**src/rtl/clk_div_sched_if.sv**
```systemverilog
`default_nettype none
// ============================================================================
// Module      : clk_div_sched_if
// Description : Bundles the request/config inputs and the grant/clock/status
//               outputs of the shared clock-divider scheduler.
//               slave  - scheduler side (receives req/div_cfg, drives the rest)
//               master - requester side (drives req/div_cfg, observes the rest)
// Signals     : req[NREQ]            level request per requester
//               div_cfg[NREQ*CNT_W]  packed divide ratios, slot i at [i*CNT_W +: CNT_W]
//               grant[NREQ]          one-hot divider owner, zero when idle
//               clk_o                registered divided clock
//               tick                 pulse in last clk cycle of each clk_o period
//               busy                 scheduler not idle
//               cfg_err              pulse when a granted ratio is below 2
// Revision    : 1.0 - initial release
// ============================================================================
interface clk_div_sched_if #(
    parameter int NREQ  = 4,
    parameter int CNT_W = 8
);
    logic [NREQ-1:0]       req;
    logic [NREQ*CNT_W-1:0] div_cfg;
    logic [NREQ-1:0]       grant;
    logic                  clk_o;
    logic                  tick;
    logic                  busy;
    logic                  cfg_err;

    modport slave (
        input  req,
        input  div_cfg,
        output grant,
        output clk_o,
        output tick,
        output busy,
        output cfg_err
    );

    modport master (
        output req,
        output div_cfg,
        input  grant,
        input  clk_o,
        input  tick,
        input  busy,
        input  cfg_err
    );
endinterface
`default_nettype wire

```
**src/rtl/clk_div_sched.sv**
```systemverilog
`default_nettype none
// ============================================================================
// Module      : clk_div_sched
// Description : Shared programmable clock divider. A round-robin arbiter hands
//               the single divider counter to one requester at a time; the
//               owner only changes on a divided-period boundary so clk_o never
//               carries a truncated high or low phase. An owner keeps the
//               divider for at least HOLD_PERIODS full periods while others
//               wait, and indefinitely if nobody else asks.
// Ports       : clk  - system clock, rising edge
//               rst  - asynchronous active-high reset
//               bus  - clk_div_sched_if.slave (req, div_cfg in;
//                      grant, clk_o, tick, busy, cfg_err out)
// Options     : DIV_SCHED_HANDOVER_EN - when defined, a release with another
//               request pending goes straight to LOAD of the next owner
//               (grant switches one-hot to one-hot, no IDLE cycle).
//               Undefined: every release passes through one IDLE cycle.
// Revision    : 1.0 - initial release
// ============================================================================
module clk_div_sched #(
    parameter int NREQ         = 4,
    parameter int CNT_W        = 8,
    parameter int HOLD_PERIODS = 4
) (
    input  logic           clk,
    input  logic           rst,
    clk_div_sched_if.slave bus
);

    localparam int c_IDX_W = (NREQ > 1) ? $clog2(NREQ) : 1;
    localparam int c_PC_W  = $clog2(HOLD_PERIODS) + 1;

    localparam logic [c_IDX_W:0]   c_NREQ_EXT = (c_IDX_W + 1)'(NREQ);
    localparam logic [c_IDX_W-1:0] c_RR_INIT  = c_IDX_W'(NREQ - 1);
    localparam logic [c_PC_W-1:0]  c_HOLD     = c_PC_W'(HOLD_PERIODS);
    localparam logic [c_PC_W:0]    c_HOLD_EXT = (c_PC_W + 1)'(HOLD_PERIODS);
    localparam logic [CNT_W-1:0]   c_MIN_N    = CNT_W'(2);

`ifdef DIV_SCHED_HANDOVER_EN
    localparam bit c_HANDOVER = 1'b1;
`else
    localparam bit c_HANDOVER = 1'b0;
`endif

    typedef enum logic [1:0] {
        S_IDLE = 2'd0,
        S_LOAD = 2'd1,
        S_RUN  = 2'd2
    } state_t;

    // Registered state
    state_t              r_state;
    logic [NREQ-1:0]     r_grant;
    logic [c_IDX_W-1:0]  r_rr_ptr;     // last winner == current owner
    logic [CNT_W-1:0]    r_n;
    logic [CNT_W-1:0]    r_h;
    logic [CNT_W-1:0]    r_cnt;
    logic [c_PC_W-1:0]   r_period_cnt;
    logic                r_clk_o;
    logic                r_tick;
    logic                r_cfg_err;

    // Next-state values
    state_t              w_state_nxt;
    logic [NREQ-1:0]     w_grant_nxt;
    logic [c_IDX_W-1:0]  w_rr_ptr_nxt;
    logic [CNT_W-1:0]    w_n_nxt;
    logic [CNT_W-1:0]    w_h_nxt;
    logic [CNT_W-1:0]    w_cnt_nxt;
    logic [c_PC_W-1:0]   w_period_cnt_nxt;
    logic                w_clk_o_nxt;
    logic                w_tick_nxt;
    logic                w_cfg_err_nxt;

    // Helpers
    logic [CNT_W-1:0]    w_cfg [NREQ];
    logic [CNT_W-1:0]    w_n_sel;
    logic [CNT_W-1:0]    w_h_sel;
    logic                w_win_any;
    logic [c_IDX_W-1:0]  w_win_idx;
    logic [NREQ-1:0]     w_win_oh;
    logic [c_IDX_W:0]    w_scan;
    logic                w_last;
    logic                w_other;
    logic [c_PC_W:0]     w_pc_inc;
    logic [c_PC_W-1:0]   w_pc_sat;
    logic                w_release;

    // Unpack the ratio bus into one slot per requester
    for (genvar gi = 0; gi < NREQ; gi++) begin : g_cfg
        assign w_cfg[gi] = bus.div_cfg[gi*CNT_W +: CNT_W];
    end

    // Ratio of the current owner; high phase is the larger half so odd
    // ratios stay high one cycle longer than low.
    assign w_n_sel = w_cfg[r_rr_ptr];
    assign w_h_sel = w_n_sel - (w_n_sel >> 1);

    // Round-robin scan starting just after the last winner; the last winner
    // itself is tried last so it only wins again when nobody else asks.
    always_comb begin
        w_win_any = 1'b0;
        w_win_idx = '0;
        w_scan    = '0;
        for (int i = 1; i <= NREQ; i++) begin
            w_scan = {1'b0, r_rr_ptr} + (c_IDX_W + 1)'(i);
            if (w_scan >= c_NREQ_EXT) begin
                w_scan = w_scan - c_NREQ_EXT;
            end
            if (!w_win_any && bus.req[w_scan[c_IDX_W-1:0]]) begin
                w_win_any = 1'b1;
                w_win_idx = w_scan[c_IDX_W-1:0];
            end
        end
    end

    always_comb begin
        w_win_oh            = '0;
        w_win_oh[w_win_idx] = 1'b1;
    end

    assign w_last    = (r_cnt == r_n - 1'b1);
    assign w_other   = |(bus.req & ~r_grant);
    // One bit wider than period_cnt so the +1 compare cannot wrap
    assign w_pc_inc  = {1'b0, r_period_cnt} + 1'b1;
    assign w_pc_sat  = (r_period_cnt >= c_HOLD) ? r_period_cnt : w_pc_inc[c_PC_W-1:0];
    assign w_release = !bus.req[r_rr_ptr] || ((w_pc_inc >= c_HOLD_EXT) && w_other);

    // Next-state and output logic
    always_comb begin
        w_state_nxt      = r_state;
        w_grant_nxt      = r_grant;
        w_rr_ptr_nxt     = r_rr_ptr;
        w_n_nxt          = r_n;
        w_h_nxt          = r_h;
        w_cnt_nxt        = r_cnt;
        w_period_cnt_nxt = r_period_cnt;
        w_clk_o_nxt      = 1'b0;
        w_tick_nxt       = 1'b0;
        w_cfg_err_nxt    = 1'b0;

        case (r_state)
            S_IDLE: begin
                w_grant_nxt = '0;
                if (w_win_any) begin
                    w_state_nxt  = S_LOAD;
                    w_grant_nxt  = w_win_oh;
                    w_rr_ptr_nxt = w_win_idx;
                end
            end

            S_LOAD: begin
                w_n_nxt = w_n_sel;
                w_h_nxt = w_h_sel;
                if (w_n_sel < c_MIN_N) begin
                    w_state_nxt   = S_IDLE;
                    w_grant_nxt   = '0;
                    w_cfg_err_nxt = 1'b1;
                end else begin
                    // cnt starts at 0 and H >= 1, so the first RUN cycle is high;
                    // N >= 2 means cnt 0 is never the last cycle.
                    w_state_nxt      = S_RUN;
                    w_cnt_nxt        = '0;
                    w_period_cnt_nxt = '0;
                    w_clk_o_nxt      = 1'b1;
                end
            end

            S_RUN: begin
                if (w_last) begin
                    w_period_cnt_nxt = w_pc_sat;
                    if (w_release) begin
                        if (c_HANDOVER && w_other) begin
                            w_state_nxt  = S_LOAD;
                            w_grant_nxt  = w_win_oh;
                            w_rr_ptr_nxt = w_win_idx;
                        end else begin
                            w_state_nxt = S_IDLE;
                            w_grant_nxt = '0;
                        end
                    end else begin
                        w_cnt_nxt   = '0;
                        w_clk_o_nxt = 1'b1;
                    end
                end else begin
                    // clk_o and tick are computed for the cnt value they will
                    // accompany, keeping both aligned with the counter.
                    w_cnt_nxt   = r_cnt + 1'b1;
                    w_clk_o_nxt = ((r_cnt + 1'b1) < r_h);
                    w_tick_nxt  = ((r_cnt + 1'b1) == (r_n - 1'b1));
                end
            end

            default: begin
                w_state_nxt = S_IDLE;
                w_grant_nxt = '0;
            end
        endcase
    end

    // State register
    always_ff @(posedge clk or posedge rst) begin
        if (rst) begin
            r_state      <= S_IDLE;
            r_grant      <= '0;
            r_rr_ptr     <= c_RR_INIT;
            r_n          <= '0;
            r_h          <= '0;
            r_cnt        <= '0;
            r_period_cnt <= '0;
            r_clk_o      <= 1'b0;
            r_tick       <= 1'b0;
            r_cfg_err    <= 1'b0;
        end else begin
            r_state      <= w_state_nxt;
            r_grant      <= w_grant_nxt;
            r_rr_ptr     <= w_rr_ptr_nxt;
            r_n          <= w_n_nxt;
            r_h          <= w_h_nxt;
            r_cnt        <= w_cnt_nxt;
            r_period_cnt <= w_period_cnt_nxt;
            r_clk_o      <= w_clk_o_nxt;
            r_tick       <= w_tick_nxt;
            r_cfg_err    <= w_cfg_err_nxt;
        end
    end

    assign bus.grant   = r_grant;
    assign bus.clk_o   = r_clk_o;
    assign bus.tick    = r_tick;
    assign bus.busy    = (r_state != S_IDLE);
    assign bus.cfg_err = r_cfg_err;

endmodule
`default_nettype wire
```
**src/flat_wrapper.sv**
```systemverilog
// flat-port wrapper written by rule: the top's interface ports become plain ports
module clk_div_sched_flat 
#(
    parameter int NREQ         = 4,
    parameter int CNT_W        = 8,
    parameter int HOLD_PERIODS = 4
)
  (clk, rst, bus_req, bus_div_cfg, bus_grant, bus_clk_o, bus_tick, bus_busy, bus_cfg_err);
  clk_div_sched_if #(.NREQ(NREQ), .CNT_W(CNT_W)) bus_i ();
  input  logic clk;
  input  logic rst;
  input wire logic [$bits(bus_i.req)-1:0] bus_req;
  input wire logic [$bits(bus_i.div_cfg)-1:0] bus_div_cfg;
  output wire logic [$bits(bus_i.grant)-1:0] bus_grant;
  output wire logic [$bits(bus_i.clk_o)-1:0] bus_clk_o;
  output wire logic [$bits(bus_i.tick)-1:0] bus_tick;
  output wire logic [$bits(bus_i.busy)-1:0] bus_busy;
  output wire logic [$bits(bus_i.cfg_err)-1:0] bus_cfg_err;
  assign bus_i.req = bus_req;
  assign bus_i.div_cfg = bus_div_cfg;
  assign bus_grant = bus_i.grant;
  assign bus_clk_o = bus_i.clk_o;
  assign bus_tick = bus_i.tick;
  assign bus_busy = bus_i.busy;
  assign bus_cfg_err = bus_i.cfg_err;
  clk_div_sched #(.NREQ(NREQ), .CNT_W(CNT_W), .HOLD_PERIODS(HOLD_PERIODS)) u_core (.clk(clk), .rst(rst), .bus(bus_i));
endmodule
```
**config.mk**
```make
export PLATFORM = asap7
export DESIGN_NAME = clk_div_sched_flat
export DESIGN_NICKNAME = d
export VERILOG_FILES = /design/src/rtl/clk_div_sched_if.sv /design/src/rtl/clk_div_sched.sv /design/src/flat_wrapper.sv
export SDC_FILE = /design/constraint.sdc
export NUM_CORES = 1
export LEC_CHECK = 0
export BUFFER_PORTS_ARGS = -buffer_cell BUFx2_ASAP7_75t_R
export CELL_PAD_IN_SITES_DETAIL_PLACEMENT = 0
export CELL_PAD_IN_SITES_GLOBAL_PLACEMENT = 1
export CORE_ASPECT_RATIO = 2
export CORE_MARGIN = 0.75
export CORE_UTILIZATION = 40
export CORNER = TC
export DETAILED_ROUTE_END_ITERATION = 10
export PLACE_DENSITY_LB_ADDON = 0.12
export SYNTH_ARGS = -nofsm -noshare
export SYNTH_HDL_FRONTEND = slang
export SYNTH_SLANG_ARGS = --single-unit
export TNS_END_PERCENT = 30
```
**constraint.sdc**
```tcl
# times in ps, capacitances in fF
create_clock -name clk -period 460 [get_ports clk]
set_clock_uncertainty 5 [all_clocks]
set_input_delay 23 -clock clk [delete_from_list [all_inputs] [get_ports clk]]
set_output_delay 23 -clock clk [all_outputs]
set_load 3 [all_outputs]
```
==> results of run 1 <==
==> cell type report <==
cell class / instances / area (µm²)
Multi-Input combinational cell: 235 / 25.3
Fill cell: 639 / 55.8
Clock inverter: 3 / 0.248
Timing Repair Buffer: 51 / 3.86
Sequential cell: 38 / 14.4
Tap cell: 108 / 3.15
Clock buffer: 5 / 0.510
Tie cell: 38 / 1.66
Inverter: 50 / 2.19
==> registers in the layout, summed over array words and instances (netlist names) <==
register and cells:
u_core.r_h 8, u_core.bus.tick 1, u_core.bus.grant 4, u_core.r_rr_ptr 2
u_core.r_period_cnt 3, u_core.r_state 2, u_core.bus.cfg_err 1, u_core.r_n 8
u_core.bus.clk_o 1, u_core.r_cnt 8
==> through the flow <==
step | hold WS [ps] | worst slack, ps | total power, mW
detailed placement | 53.6 | 52.0 | 0.0881
floorplan | 50.2 | 99.0 | 0.0799
global route | 11.0 | 39.0 | 0.150
CTS | 7.29 | 53.1 | 0.146
finish | 5.42 | 52.8 | 0.145
global placement | 53.7 | 55.4 | 0.0880
==> cells in the mapped netlist <==
cell                     count  area [µm²]
TIEHIx1_ASAP7_75t_R          1      0.0437
NOR2x1_ASAP7_75t_R          17        1.49
AO221x1_ASAP7_75t_R          1       0.146
BUFx2_ASAP7_75t_R           11       0.802
OR2x2_ASAP7_75t_R           12        1.05
AO22x1_ASAP7_75t_R           4       0.525
MAJx2_ASAP7_75t_R            3       0.394
XOR2x2_ASAP7_75t_R           9        1.44
OA222x2_ASAP7_75t_R          1       0.175
BUFx12f_ASAP7_75t_R          1       0.262
BUFx4f_ASAP7_75t_R           1       0.117
OR5x1_ASAP7_75t_R            1       0.117
AOI21x1_ASAP7_75t_R          3       0.350
OAI21x1_ASAP7_75t_R         13        1.52
BUFx6f_ASAP7_75t_R           1       0.146
OA21x2_ASAP7_75t_R          17        1.74
AND3x2_ASAP7_75t_R           1       0.102
AND2x2_ASAP7_75t_R          12        1.05
AO22x2_ASAP7_75t_R           1       0.146
AND5x1_ASAP7_75t_R           1       0.117
OR3x1_ASAP7_75t_R           14        1.22
OR4x1_ASAP7_75t_R            6       0.612
DFFASRHQNx1_ASAP7_75t_R     38        14.4
BUFx3_ASAP7_75t_R            2       0.175
AO32x1_ASAP7_75t_R           5       0.583
OAI22x1_ASAP7_75t_R          6       0.875
INVx1_ASAP7_75t_R           50        2.19
AOI221x1_ASAP7_75t_R         1       0.204
AND4x1_ASAP7_75t_R           4       0.408
NAND3x1_ASAP7_75t_R          2       0.321
AO31x2_ASAP7_75t_R           1       0.233
XNOR2x2_ASAP7_75t_R         16        2.57
OA211x2_ASAP7_75t_R         19        2.22
AND3x1_ASAP7_75t_R           6       0.525
AO21x1_ASAP7_75t_R          23        2.01
NAND2x1_ASAP7_75t_R         36        3.15
==> logic make-up (layout without fill, tap and decap cells) <==
group | Yosys count | in the layout | share of synthesized area
AOI/OAI and AO/OA | 95 | 95 | 0.247
DFF | 38 | 38 | 0.332
other | 1 | 38 | 0.00101
xor gates and xnor gates | 25 | 25 | 0.0923
and+or+nand+nor | 112 | 112 | 0.234
buffers and inverters | 66 | 109 | 0.0850
adders and majority gates | 3 | 3 | 0.00907
==> worst min path at each step <==
stage                                         start                      endpoint  slack [ps]  depth (start not counted)
final                                           rst  u_core.bus.cfg_err$_DFF_PP0_           5                          2
after global routing                            rst  u_core.bus.cfg_err$_DFF_PP0_          11                          2
after CTS                                       rst  u_core.bus.cfg_err$_DFF_PP0_           7                          2
after detailed placement  u_core.r_h[4]$_DFFE_PP0P_     u_core.r_h[4]$_DFFE_PP0P_          54                          1
after global placement    u_core.r_h[4]$_DFFE_PP0P_     u_core.r_h[4]$_DFFE_PP0P_          54                          1
after floorplan           u_core.r_h[4]$_DFFE_PP0P_     u_core.r_h[4]$_DFFE_PP0P_          50                          1
==> metal layers <==
layer	vias to the layer above	routed length (µm)
M1	1267	-
M2	1769	270
M4	43	28
M3	94	554
M7	-	0
M5	0	53
M6	0	0
==> power groups by stage <==
stage	Combinational (mW)	Clock [mW]	Sequential [mW]
2_1_floorplan	0.0132	0	0.0667
3_3_place_gp	0.0214	0	0.0666
3_5_place_dp	0.0215	0	0.0666
4_1_cts	0.0215	0.0599	0.0645
5_1_grt	0.0228	0.0627	0.0644
6_report	0.0214	0.0588	0.0645
==> reports/metrics.json, run 1 <==
{
  "run_status": {
    "run_status": "finished clean"
  },
  "sta": {
    "share_of_the_clock_period_used_by_the_worst_path": 0.885,
    "slew_violations": 0,
    "max_freq_mhz": 2460,
    "grt_setup_unrepaired": "no",
    "setup_total_negative_slack_ps": 0,
    "finalHoldViolCount": 0,
    "post-route-min-period_ps": 407,
    "worst_slew_margin_rel": 0.354,
    "setup_viol": 0,
    "worstMarginPinSlew_ps": 207
  },
  "power": {
    "power_switching_share": 0.328,
    "power.density_cell_area_nw_per_um2": 2820,
    "power_frac_seq": 0.445,
    "p_int_mw": 0.0971,
    "peakVddDrop_mv": 0.952,
    "power.share.clock": 0.406,
    "leakagePower_nw": 43.9,
    "p_comb_frac": 0.148,
    "power.net_switching_mw": 0.0475
  },
  "layout": {
    "most-common-layout-cells": "50 x INVx1_ASAP7_75t_R, 45 x BUFx2_ASAP7_75t_R, 38 x DFFASRHQNx1_ASAP7_75t_R, 38 x TIEHIx1_ASAP7_75t_R, 36 x NAND2x1_ASAP7_75t_R",
    "final_layout_size_suffix_gt1_frac": 0.360,
    "post_layout_nonfiller_instances": 528,
    "fin_nets": 457,
    "final_common_cell": "INVx1_ASAP7_75t_R",
    "antenna_cells_inserted": 0,
    "finish.utilization": 0.479,
    "area_growth_syn_to_fin_pct": 18.2,
    "final_cell_area_um2": 51.3
  },
  "setup_path": {
    "r2r.worst_path.cells": 8,
    "worst-setup-path-type": "reg -> reg",
    "timing.critical_path.cells": "AND4x1, AND3x2, XOR2x2, OA21x2, AO31x2, NAND2x1, BUFx3, OAI22x1",
    "critical-path-slowest-cell": "DFFASRHQNx1_ASAP7_75t_R",
    "r2r-end": "u_core.r_cnt[3]$_DFFE_PP0P_",
    "timing.critical_path.fanout_max": 14,
    "crit_family": "simple AND/OR/NAND/NOR gates",
    "startpoint": "u_core.r_n[0]$_DFFE_PP0P_",
    "critical_path_capture_point_type": "register",
    "worst-path-buf-inv": 1,
    "cp.required_ps": 493,
    "crit_path_max_incr_delay_ps": 78,
    "endpoint": "u_core.r_cnt[3]$_DFFE_PP0P_",
    "reg2reg_setup_slack_ps": 53,
    "critical_path_arrival_ps": 440,
    "regToRegStartpoint": "u_core.r_n[0]$_DFFE_PP0P_",
    "cp_num_cells": 8,
    "cp-start-kind": "register"
  },
  "cts": {
    "tritoncts_clock_tree": "built",
    "cts-root-to-sink-buffers": 2,
    "ctsResizeCount": 0,
    "clock_latency_ps": 58,
    "clockRootBuffer": "BUFx4_ASAP7_75t_R",
    "cts-htree-levels": 2,
    "cts_setup_buffers": 0,
    "numCtsBuffers": 5,
    "cts_sinks": 38,
    "cts_hold_buf": 0,
    "clkSlewWorstSetupHoldPaths_ps": 27
  },
  "placed_design": {
    "placement.cell_area_um2": 50.5,
    "place.port_buffers": 45,
    "gp_congestion": 0.601,
    "placed_cells": 520,
    "post-dp-hpwl_um": 757
  },
  "global_routing": {
    "globalRoutem2Util": 0.129,
    "first_global_vias": 3204,
    "grt_max_degree": 41,
    "globalRoute.busiestLayer": "M3",
    "gr-usage-m4": 0.0131,
    "wire_length_of_the_first_global_routing_pass_um": 1460,
    "overflow": 0,
    "globalRoutem3Util": 0.203,
    "grt_util_all_layers": 0.0813
  },
  "drt": {
    "detail_route.iter0.violations": 45,
    "totalWireLength_um": 907,
    "routedWlPerCell_um": 1.72,
    "vias_after_detailed_routing": 3173,
    "antenna_violating_nets_post_route": 0,
    "drc": 0,
    "drt_pass1_iterations": 2,
    "route.detailed.vias_per_inst": 6.01
  },
  "synth": {
    "synthesis.area_per_instance_um2": 0.128,
    "ys_seq_elements": 38,
    "seq_area_frac_synth": 0.332,
    "syn_inst": 340,
    "synth_warnings": 1,
    "synth.cell_area_um2": 43.4,
    "synthDistinctLibCells": 36
  },
  "die": {
    "initial_core_util": 0.405,
    "io_pins": 46,
    "placementRows": 54,
    "core_area_um2": 107,
    "chipHeight_um": 16.2,
    "die_width_um": 8.87,
    "area_of_the_die_um2": 144
  },
  "job": {
    "number_of_maximum_capacitance_violations": 0
  },
  "min_path": {
    "hold_path_class": "in -> async"
  }
}
Note: power is estimated with default switching activity, not from simulation.
==> inputs of run 2 (changes only) <==
--- a/config.mk
+++ b/config.mk
@@ -15,4 +15,5 @@
 export DETAILED_ROUTE_END_ITERATION = 10
 export PLACE_DENSITY_LB_ADDON = 0.12
+export REMOVE_ABC_BUFFERS = 1
 export SYNTH_ARGS = -nofsm -noshare
 export SYNTH_HDL_FRONTEND = slang
--- a/constraint.sdc
+++ b/constraint.sdc
@@ -4,3 +4,3 @@
 set_input_delay 23 -clock clk [delete_from_list [all_inputs] [get_ports clk]]
 set_output_delay 23 -clock clk [all_outputs]
-set_load 3 [all_outputs]
+set_load 2 [all_outputs]
==> reports/metrics.json, run 2 (synthesis results as in run 1) <==
{
  "drt": {
    "detail_route.iter0.violations": {"value": 37, "change": "was 45"},
    "drt_pass1_iterations": {"value": 4, "change": "was 2"},
    "routedWlPerCell": {"value": 1.78, "unit": "µm", "change": "was 1.72 µm"},
    "drc": {"value": 0, "change": "unchanged"},
    "antenna_violating_nets_post_route": {"value": 0, "change": "unchanged"},
    "vias_after_detailed_routing": {"value": 3235, "change": "was 3173"},
    "route.detailed.vias_per_inst": {"value": 6.14, "change": "was 6.01"},
    "totalWireLength": {"value": 939, "unit": "µm", "change": "was 907 µm"}
  },
  "placed_design": {
    "place.port_buffers": {"value": 45, "change": "unchanged"},
    "post-dp-hpwl": {"value": 768, "unit": "µm", "change": "was 757 µm"},
    "placement.cell_area": {"value": 50.5, "unit": "µm²", "change": "about the same"},
    "pre_cts_worst_setup_slack": {"value": 68.0, "unit": "ps", "change": "was 52.0 ps"},
    "gp_congestion": {"value": 0.624, "change": "was 0.601"}
  },
  "die": {
    "chipHeight": {"value": 16.2, "unit": "µm", "change": "unchanged"},
    "io_pins": {"value": 46, "change": "unchanged"},
    "initial_core_util": {"value": 0.405, "change": "unchanged"},
    "core_area": {"value": 107, "unit": "µm²", "change": "unchanged"},
    "placementRows": {"value": 54, "change": "unchanged"},
    "area_of_the_die": {"value": 144, "unit": "µm²", "change": "unchanged"},
    "die_width": {"value": 8.87, "unit": "µm", "change": "unchanged"}
  },
  "cts": {
    "ctsResizeCount": {"value": 0, "change": "unchanged"},
    "cts-root-to-sink-buffers": {"value": 2, "change": "unchanged"},
    "clock_latency": {"value": 56, "unit": "ps", "change": "was 58 ps"},
    "clockRootBuffer": {"value": "BUFx4_ASAP7_75t_R", "change": "unchanged"},
    "cts_hold_buf": {"value": 0, "change": "unchanged"},
    "cts_setup_buffers": {"value": 0, "change": "unchanged"},
    "clkSlewWorstSetupHoldPaths": {"value": 23, "unit": "ps", "change": "was 27 ps"},
    "cts-htree-levels": {"value": 2, "change": "unchanged"},
    "cts_sinks": {"value": 38, "change": "unchanged"},
    "numCtsBuffers": {"value": 5, "change": "unchanged"},
    "tritoncts_clock_tree": {"value": "built", "change": "unchanged"}
  },
  "sta": {
    "max_freq": {"value": 2480, "unit": "MHz", "change": "was 2460 MHz"},
    "setup_viol": {"value": 0, "change": "unchanged"},
    "holdWs": {"value": 8.93, "unit": "ps", "change": "was 5.42 ps"},
    "post-route-min-period": {"value": 403, "unit": "ps", "change": "was 407 ps"},
    "final.setup.worst_slack": {"value": 56.9, "unit": "ps", "change": "was 52.8 ps"},
    "worstMarginPinSlew": {"value": 220, "unit": "ps", "change": "was 207 ps"},
    "finalHoldViolCount": {"value": 0, "change": "unchanged"},
    "share_of_the_clock_period_used_by_the_worst_path": {"value": 0.876, "change": "was 0.885"},
    "worst_slew_margin_rel": {"value": 0.314, "change": "was 0.354"},
    "grt_setup_unrepaired": {"value": "no", "change": "unchanged"},
    "setup_total_negative_slack": {"value": 0, "unit": "ps", "change": "unchanged"},
    "slew_violations": {"value": 0, "change": "unchanged"}
  },
  "setup_path": {
    "timing.critical_path.fanout_max": {"value": 14, "change": "unchanged"},
    "cp.required": {"value": 494, "unit": "ps", "change": "was 493 ps"},
    "cp-start-kind": {"value": "register", "change": "unchanged"},
    "critical_path_capture_point_type": {"value": "register", "change": "unchanged"},
    "worst-setup-path-type": {"value": "reg -> reg", "change": "unchanged"},
    "critical_path_arrival": {"value": 437, "unit": "ps", "change": "was 440 ps"}
  },
  "power": {
    "peakVddDrop": {"value": 1.37, "unit": "mV", "change": "was 0.952 mV"},
    "power.density_cell_area": {"value": 2790, "unit": "nW/µm²", "change": "was 2820 nW/µm²"},
    "leakagePower": {"value": 43.7, "unit": "nW", "change": "was 43.9 nW"}
  },
  "global_routing": {
    "overflow": {"value": 0, "change": "unchanged"},
    "grt_util_all_layers": {"value": 0.0832, "change": "was 0.0813"},
    "wire_length_of_the_first_global_routing_pass": {"value": 1480, "unit": "µm", "change": "was 1460 µm"},
    "grt_max_degree": {"value": 41, "change": "unchanged"},
    "first_global_vias": {"value": 3167, "change": "was 3204"}
  },
  "layout": {
    "final_layout_size_suffix_gt1_frac": {"value": 0.358, "change": "was 0.360"},
    "final_common_cell": {"value": "INVx1_ASAP7_75t_R", "change": "unchanged"},
    "final_cell_area": {"value": 51.2, "unit": "µm²", "change": "was 51.3 µm²"},
    "largestRegisters": {"value": "u_core.r_cnt: 8 flops, u_core.r_h: 8 flops, u_core.r_n: 8 flops", "change": "unchanged"},
    "layout.area.seq": {"value": 14.4, "unit": "µm²", "change": "unchanged"},
    "area_growth_syn_to_fin": {"value": 17.9, "unit": "%", "change": "was 18.2%"},
    "antenna_cells_inserted": {"value": 0, "change": "unchanged"},
    "final.fill_count": {"value": 624, "change": "was 639"},
    "fin_nets": {"value": 456, "change": "was 457"},
    "multiInputGateArea": {"value": 25.3, "unit": "µm²", "change": "unchanged"},
    "most-common-layout-cells": {"value": "50 x INVx1_ASAP7_75t_R, 47 x BUFx2_ASAP7_75t_R, 38 x DFFASRHQNx1_ASAP7_75t_R, 38 x TIEHIx1_ASAP7_75t_R, 36 x NAND2x1_ASAP7_75t_R", "change": "was 50 x INVx1_ASAP7_75t_R, 45 x BUFx2_ASAP7_75t_R, 38 x DFFASRHQNx1_ASAP7_75t_R, 38 x TIEHIx1_ASAP7_75t_R, 36 x NAND2x1_ASAP7_75t_R"}
  },
  "run_status": {
    "run_status": {"value": "finished clean", "change": "unchanged"}
  },
  "job": {
    "number_of_maximum_capacitance_violations": {"value": 0, "change": "unchanged"}
  },
  "min_path": {
    "hold_path_class": {"value": "in -> async", "change": "unchanged"}
  }
}
## run 2: final timing paths
check,slack [ps],from,cells past startpoint,to
min in group clk,19,bus_div_cfg[23],5,u_core.r_n[7]$_DFFE_PP0P_
hold reg to reg,53,u_core.r_n[7]$_DFFE_PP0P_,1,u_core.r_n[7]$_DFFE_PP0P_
hold / removal,9,rst,2,u_core.r_period_cnt[2]$_DFFE_PP0P_
setup / recovery,57,u_core.r_n[1]$_DFFE_PP0P_,8,u_core.bus.clk_o$_DFF_PP0_
max in group asynchronous,341,rst,3,u_core.r_state[1]$_DFFE_PP0P_
setup reg to reg,57,u_core.r_n[1]$_DFFE_PP0P_,8,u_core.bus.clk_o$_DFF_PP0_
## run 2: cell type report
type / instances / area share
tap: 108 / 0.0615
inverter: 50 / 0.0427
timing repair buffer: 50 / 0.0738
tie: 38 / 0.0325
sequential: 38 / 0.281
clock buffer: 7 / 0.0128
multi-input combinational: 235 / 0.494
clock inverter: 1 / 0.00142
## run 2: where the power goes
part,leakage [nW],internal [mW],switching (mW)
sequential,6.35,0.0645,0
combinational,36.5,0.00982,0.0115
clock,0.810,0.0248,0.0322
## run 2: per-stage QoR
stage | instances | total power, mW | util
after floorplan | 361 | 0.0799 | -
after global placement | 519 | 0.0879 | 0.471
after detailed placement | 519 | 0.0881 | 0.471
after CTS | 527 | 0.144 | 0.478
after global routing | 527 | 0.148 | 0.478
final | 527 | 0.143 | 0.478
## run 2: critical path, cell delays in order (launching register included)
cell,delay (ps)
DFFASRHQNx1_ASAP7_75t_R,78
AND4x1_ASAP7_75t_R,57
AND3x2_ASAP7_75t_R,42
XOR2x2_ASAP7_75t_R,31
OA21x2_ASAP7_75t_R,20
AO31x2_ASAP7_75t_R,40
NAND2x1_ASAP7_75t_R,39
BUFx3_ASAP7_75t_R,40
OA21x2_ASAP7_75t_R,27
## run 2: layer usage
metal / global-route usage / vias to the layer above / wire length [µm]
M1: - / 1265 / -
M2: 0.136 / 1818 / 293
M3: 0.213 / 110 / 581
M4: 0.0113 / 42 / 25
M5: 0.0338 / 0 / 38
M6: 0 / 0 / 0
M7: 0 / - / 0
==> inputs of run 3 (changes only) <==
Settings changed: CORE_ASPECT_RATIO 2 to 1.1.
==> reports/metrics.json, run 3 (synthesis results as in run 1) <==
{
  "power": {
    "power_switching_share": {"value": 0.301, "change": "was 0.306"},
    "leakagePower": {"value": 44.2, "unit": "nW", "change": "was 43.7 nW"},
    "power_frac_seq": {"value": 0.441, "change": "was 0.452"},
    "p_comb_frac": {"value": 0.145, "change": "was 0.150"},
    "power.density_cell_area": {"value": 2890, "unit": "nW/µm²", "change": "was 2790 nW/µm²"},
    "p_int": {"value": 0.102, "unit": "mW", "change": "was 0.0992 mW"},
    "power.share.clock": {"value": 0.414, "change": "was 0.399"},
    "peakVddDrop": {"value": 1.30, "unit": "mV", "change": "was 1.37 mV"},
    "power.net_switching": {"value": 0.0440, "unit": "mW", "change": "was 0.0437 mW"}
  },
  "drt": {
    "totalWireLength": {"value": 821, "unit": "µm", "change": "was 939 µm"},
    "vias_after_detailed_routing": {"value": 3103, "change": "was 3235"},
    "drt_pass1_iterations": {"value": 2, "change": "was 4"},
    "routedWlPerCell": {"value": 1.64, "unit": "µm", "change": "was 1.78 µm"},
    "drc": {"value": 0, "change": "unchanged"},
    "route.detailed.vias_per_inst": {"value": 6.21, "change": "was 6.14"},
    "antenna_violating_nets_post_route": {"value": 0, "change": "unchanged"},
    "detail_route.iter0.violations": {"value": 41, "change": "was 37"}
  },
  "sta": {
    "finalHoldViolCount": {"value": 0, "change": "unchanged"},
    "slew_violations": {"value": 0, "change": "unchanged"},
    "share_of_the_clock_period_used_by_the_worst_path": {"value": 0.835, "change": "was 0.876"},
    "worstMarginPinSlew": {"value": 184, "unit": "ps", "change": "was 220 ps"},
    "max_freq": {"value": 2600, "unit": "MHz", "change": "was 2480 MHz"},
    "post-route-min-period": {"value": 384, "unit": "ps", "change": "was 403 ps"},
    "worst_slew_margin_rel": {"value": 0.426, "change": "was 0.314"},
    "grt_setup_unrepaired": {"value": "no", "change": "unchanged"},
    "setup_viol": {"value": 0, "change": "unchanged"},
    "holdWs": {"value": 1.55, "unit": "ps", "change": "was 8.93 ps"}
  },
  "layout": {
    "final_layout_size_suffix_gt1_frac": {"value": 0.360, "change": "was 0.358"},
    "most-common-layout-cells": {"value": "50 x INVx1_ASAP7_75t_R, 45 x BUFx2_ASAP7_75t_R, 38 x DFFASRHQNx1_ASAP7_75t_R, 38 x TIEHIx1_ASAP7_75t_R, 36 x NAND2x1_ASAP7_75t_R", "change": "was 50 x INVx1_ASAP7_75t_R, 47 x BUFx2_ASAP7_75t_R, 38 x DFFASRHQNx1_ASAP7_75t_R, 38 x TIEHIx1_ASAP7_75t_R, 36 x NAND2x1_ASAP7_75t_R"},
    "final_common_cell": {"value": "INVx1_ASAP7_75t_R", "change": "unchanged"},
    "largestRegisters": {"value": "u_core.r_cnt: 8 flops, u_core.r_h: 8 flops, u_core.r_n: 8 flops", "change": "unchanged"},
    "finish.utilization": {"value": 0.474, "change": "was 0.478"},
    "post_layout_nonfiller_instances": {"value": 500, "change": "was 527"},
    "antenna_cells_inserted": {"value": 0, "change": "unchanged"},
    "fin_nets": {"value": 458, "change": "was 456"},
    "area_growth_syn_to_fin": {"value": 16.5, "unit": "%", "change": "was 17.9%"}
  },
  "cts": {
    "ctsResizeCount": {"value": 0, "change": "unchanged"},
    "clkSlewWorstSetupHoldPaths": {"value": 24, "unit": "ps", "change": "was 23 ps"},
    "cts-root-to-sink-buffers": {"value": 2, "change": "unchanged"},
    "clockRootBuffer": {"value": "BUFx4_ASAP7_75t_R", "change": "unchanged"},
    "cts_hold_buf": {"value": 0, "change": "unchanged"},
    "clock_latency": {"value": 57, "unit": "ps", "change": "was 56 ps"},
    "cts-htree-levels": {"value": 2, "change": "unchanged"},
    "cts_sinks": {"value": 38, "change": "unchanged"},
    "cts_setup_buffers": {"value": 0, "change": "unchanged"},
    "tritoncts_clock_tree": {"value": "built", "change": "unchanged"},
    "numCtsBuffers": {"value": 5, "change": "unchanged"}
  },
  "global_routing": {
    "grt_util_all_layers": {"value": 0.0749, "change": "was 0.0832"},
    "wire_length_of_the_first_global_routing_pass": {"value": 1390, "unit": "µm", "change": "was 1480 µm"},
    "overflow": {"value": 0, "change": "unchanged"},
    "gr-usage-m4": {"value": 0.0219, "change": "was 0.0113"},
    "first_global_vias": {"value": 2916, "change": "was 3167"},
    "grt_max_degree": {"value": 41, "change": "unchanged"},
    "globalRoutem2Util": {"value": 0.172, "change": "was 0.136"},
    "globalRoutem3Util": {"value": 0.151, "change": "was 0.213"},
    "globalRoute.busiestLayer": {"value": "M2", "change": "was M3"}
  },
  "min_path": {
    "hold_path_class": {"value": "in -> async", "change": "unchanged"}
  },
  "setup_path": {
    "worst-setup-path-type": {"value": "reg -> reg", "change": "unchanged"},
    "cp.required": {"value": 491, "unit": "ps", "change": "was 494 ps"},
    "critical_path_capture_point_type": {"value": "register", "change": "unchanged"},
    "timing.critical_path.fanout_max": {"value": 40, "change": "was 14"},
    "critical_path_arrival": {"value": 416, "unit": "ps", "change": "was 437 ps"},
    "cp-start-kind": {"value": "register", "change": "unchanged"}
  },
  "placed_design": {
    "gp_congestion": {"value": 0.531, "change": "was 0.624"},
    "post-dp-hpwl": {"value": 671, "unit": "µm", "change": "was 768 µm"},
    "placed_cells": {"value": 493, "change": "was 519"},
    "place.port_buffers": {"value": 45, "change": "unchanged"}
  },
  "die": {
    "placementRows": {"value": 40, "change": "was 54"},
    "die_width": {"value": 11.4, "unit": "µm", "change": "was 8.87 µm"},
    "initial_core_util": {"value": 0.407, "change": "was 0.405"},
    "core_area": {"value": 107, "unit": "µm²", "change": "about the same"},
    "area_of_the_die": {"value": 142, "unit": "µm²", "change": "was 144 µm²"},
    "chipHeight": {"value": 12.4, "unit": "µm", "change": "was 16.2 µm"},
    "io_pins": {"value": 46, "change": "unchanged"}
  },
  "job": {
    "number_of_maximum_capacitance_violations": {"value": 0, "change": "unchanged"}
  },
  "run_status": {
    "run_status": {"value": "finished clean", "change": "unchanged"}
  }
}
## run 3: cell count changes in the layout (fill, tap and decap cells not counted)
cell | before | now
BUFx8_ASAP7_75t_R | 0 | 1
BUFx2_ASAP7_75t_R | 47 | 45
BUFx3_ASAP7_75t_R | 4 | 6
## run 3: path summary, 6_finish.rpt
path	start	endpoint	slack, ps	depth (start not counted)
max in group asynchronous	rst	u_core.r_h[6]$_DFFE_PP0P_	342	3
min	rst	u_core.r_period_cnt[0]$_DFFE_PP0P_	2	2
max	u_core.r_rr_ptr[0]$_DFFE_PP1P_	u_core.r_cnt[4]$_DFFE_PP0P_	76	9
min reg2reg	u_core.r_n[7]$_DFFE_PP0P_	u_core.r_n[7]$_DFFE_PP0P_	54	1
max reg2reg	u_core.r_rr_ptr[0]$_DFFE_PP1P_	u_core.r_cnt[4]$_DFFE_PP0P_	76	9
min in group clk	bus_div_cfg[28]	u_core.r_n[4]$_DFFE_PP0P_	16	5
## run 3: through the flow
stage               total power, mW  setup TNS (ps)  cell area [µm²]  worst slack (ps)
floorplan                    0.0799           -17.3             43.5             -10.1
global placement             0.0879               0             49.8              83.1
detailed placement           0.0879               0             49.8              79.5
CTS                           0.148               0             50.6              78.2
global route                  0.152               0             50.6              64.3
finish                        0.146               0             50.6              75.7
## run 3: layer usage
| metal | part of all wire | wire length, µm | vias to the layer above |
|---|---|---|---|
| M5 | 0.021 | 17 | 0 |
| M1 | - | - | 1268 |
| M3 | 0.49 | 402 | 115 |
| M2 | 0.42 | 346 | 1701 |
| M4 | 0.066 | 54 | 19 |
| M7 | 0 | 0 | - |
| M6 | 0 | 0 | 0 |
## run 3: area by class of cell
cell class,instances,area [µm²]
multi-input cells,235,25.3
clock buffers,6,0.685
tie cells,38,1.66
well taps,80,2.33
flip-flops and latches,38,14.4
inverters,50,2.19
fillers,627,56.1
clock inverters,1,0.0729
repair buffers,52,3.95
## run 3: power by group through the flow
stage          Combinational [mW]  Clock (mW)  Sequential (mW)
2_1_floorplan              0.0132           0           0.0667
3_3_place_gp               0.0213           0           0.0666
3_5_place_dp               0.0213           0           0.0666
4_1_cts                    0.0213      0.0624           0.0645
5_1_grt                    0.0227      0.0646           0.0645
6_report                   0.0211      0.0606           0.0645
## run 3: critical path, stage by stage, from the launching register on
cell and delay, ps:
DFFASRHQNx1_ASAP7_75t_R 63, BUFx6f_ASAP7_75t_R 35, NAND2x1_ASAP7_75t_R 24, OA211x2_ASAP7_75t_R 34, OA222x2_ASAP7_75t_R 36, AND5x1_ASAP7_75t_R 44, OA21x2_ASAP7_75t_R 25, NAND2x1_ASAP7_75t_R 31
BUFx3_ASAP7_75t_R 39, OAI22x1_ASAP7_75t_R 15
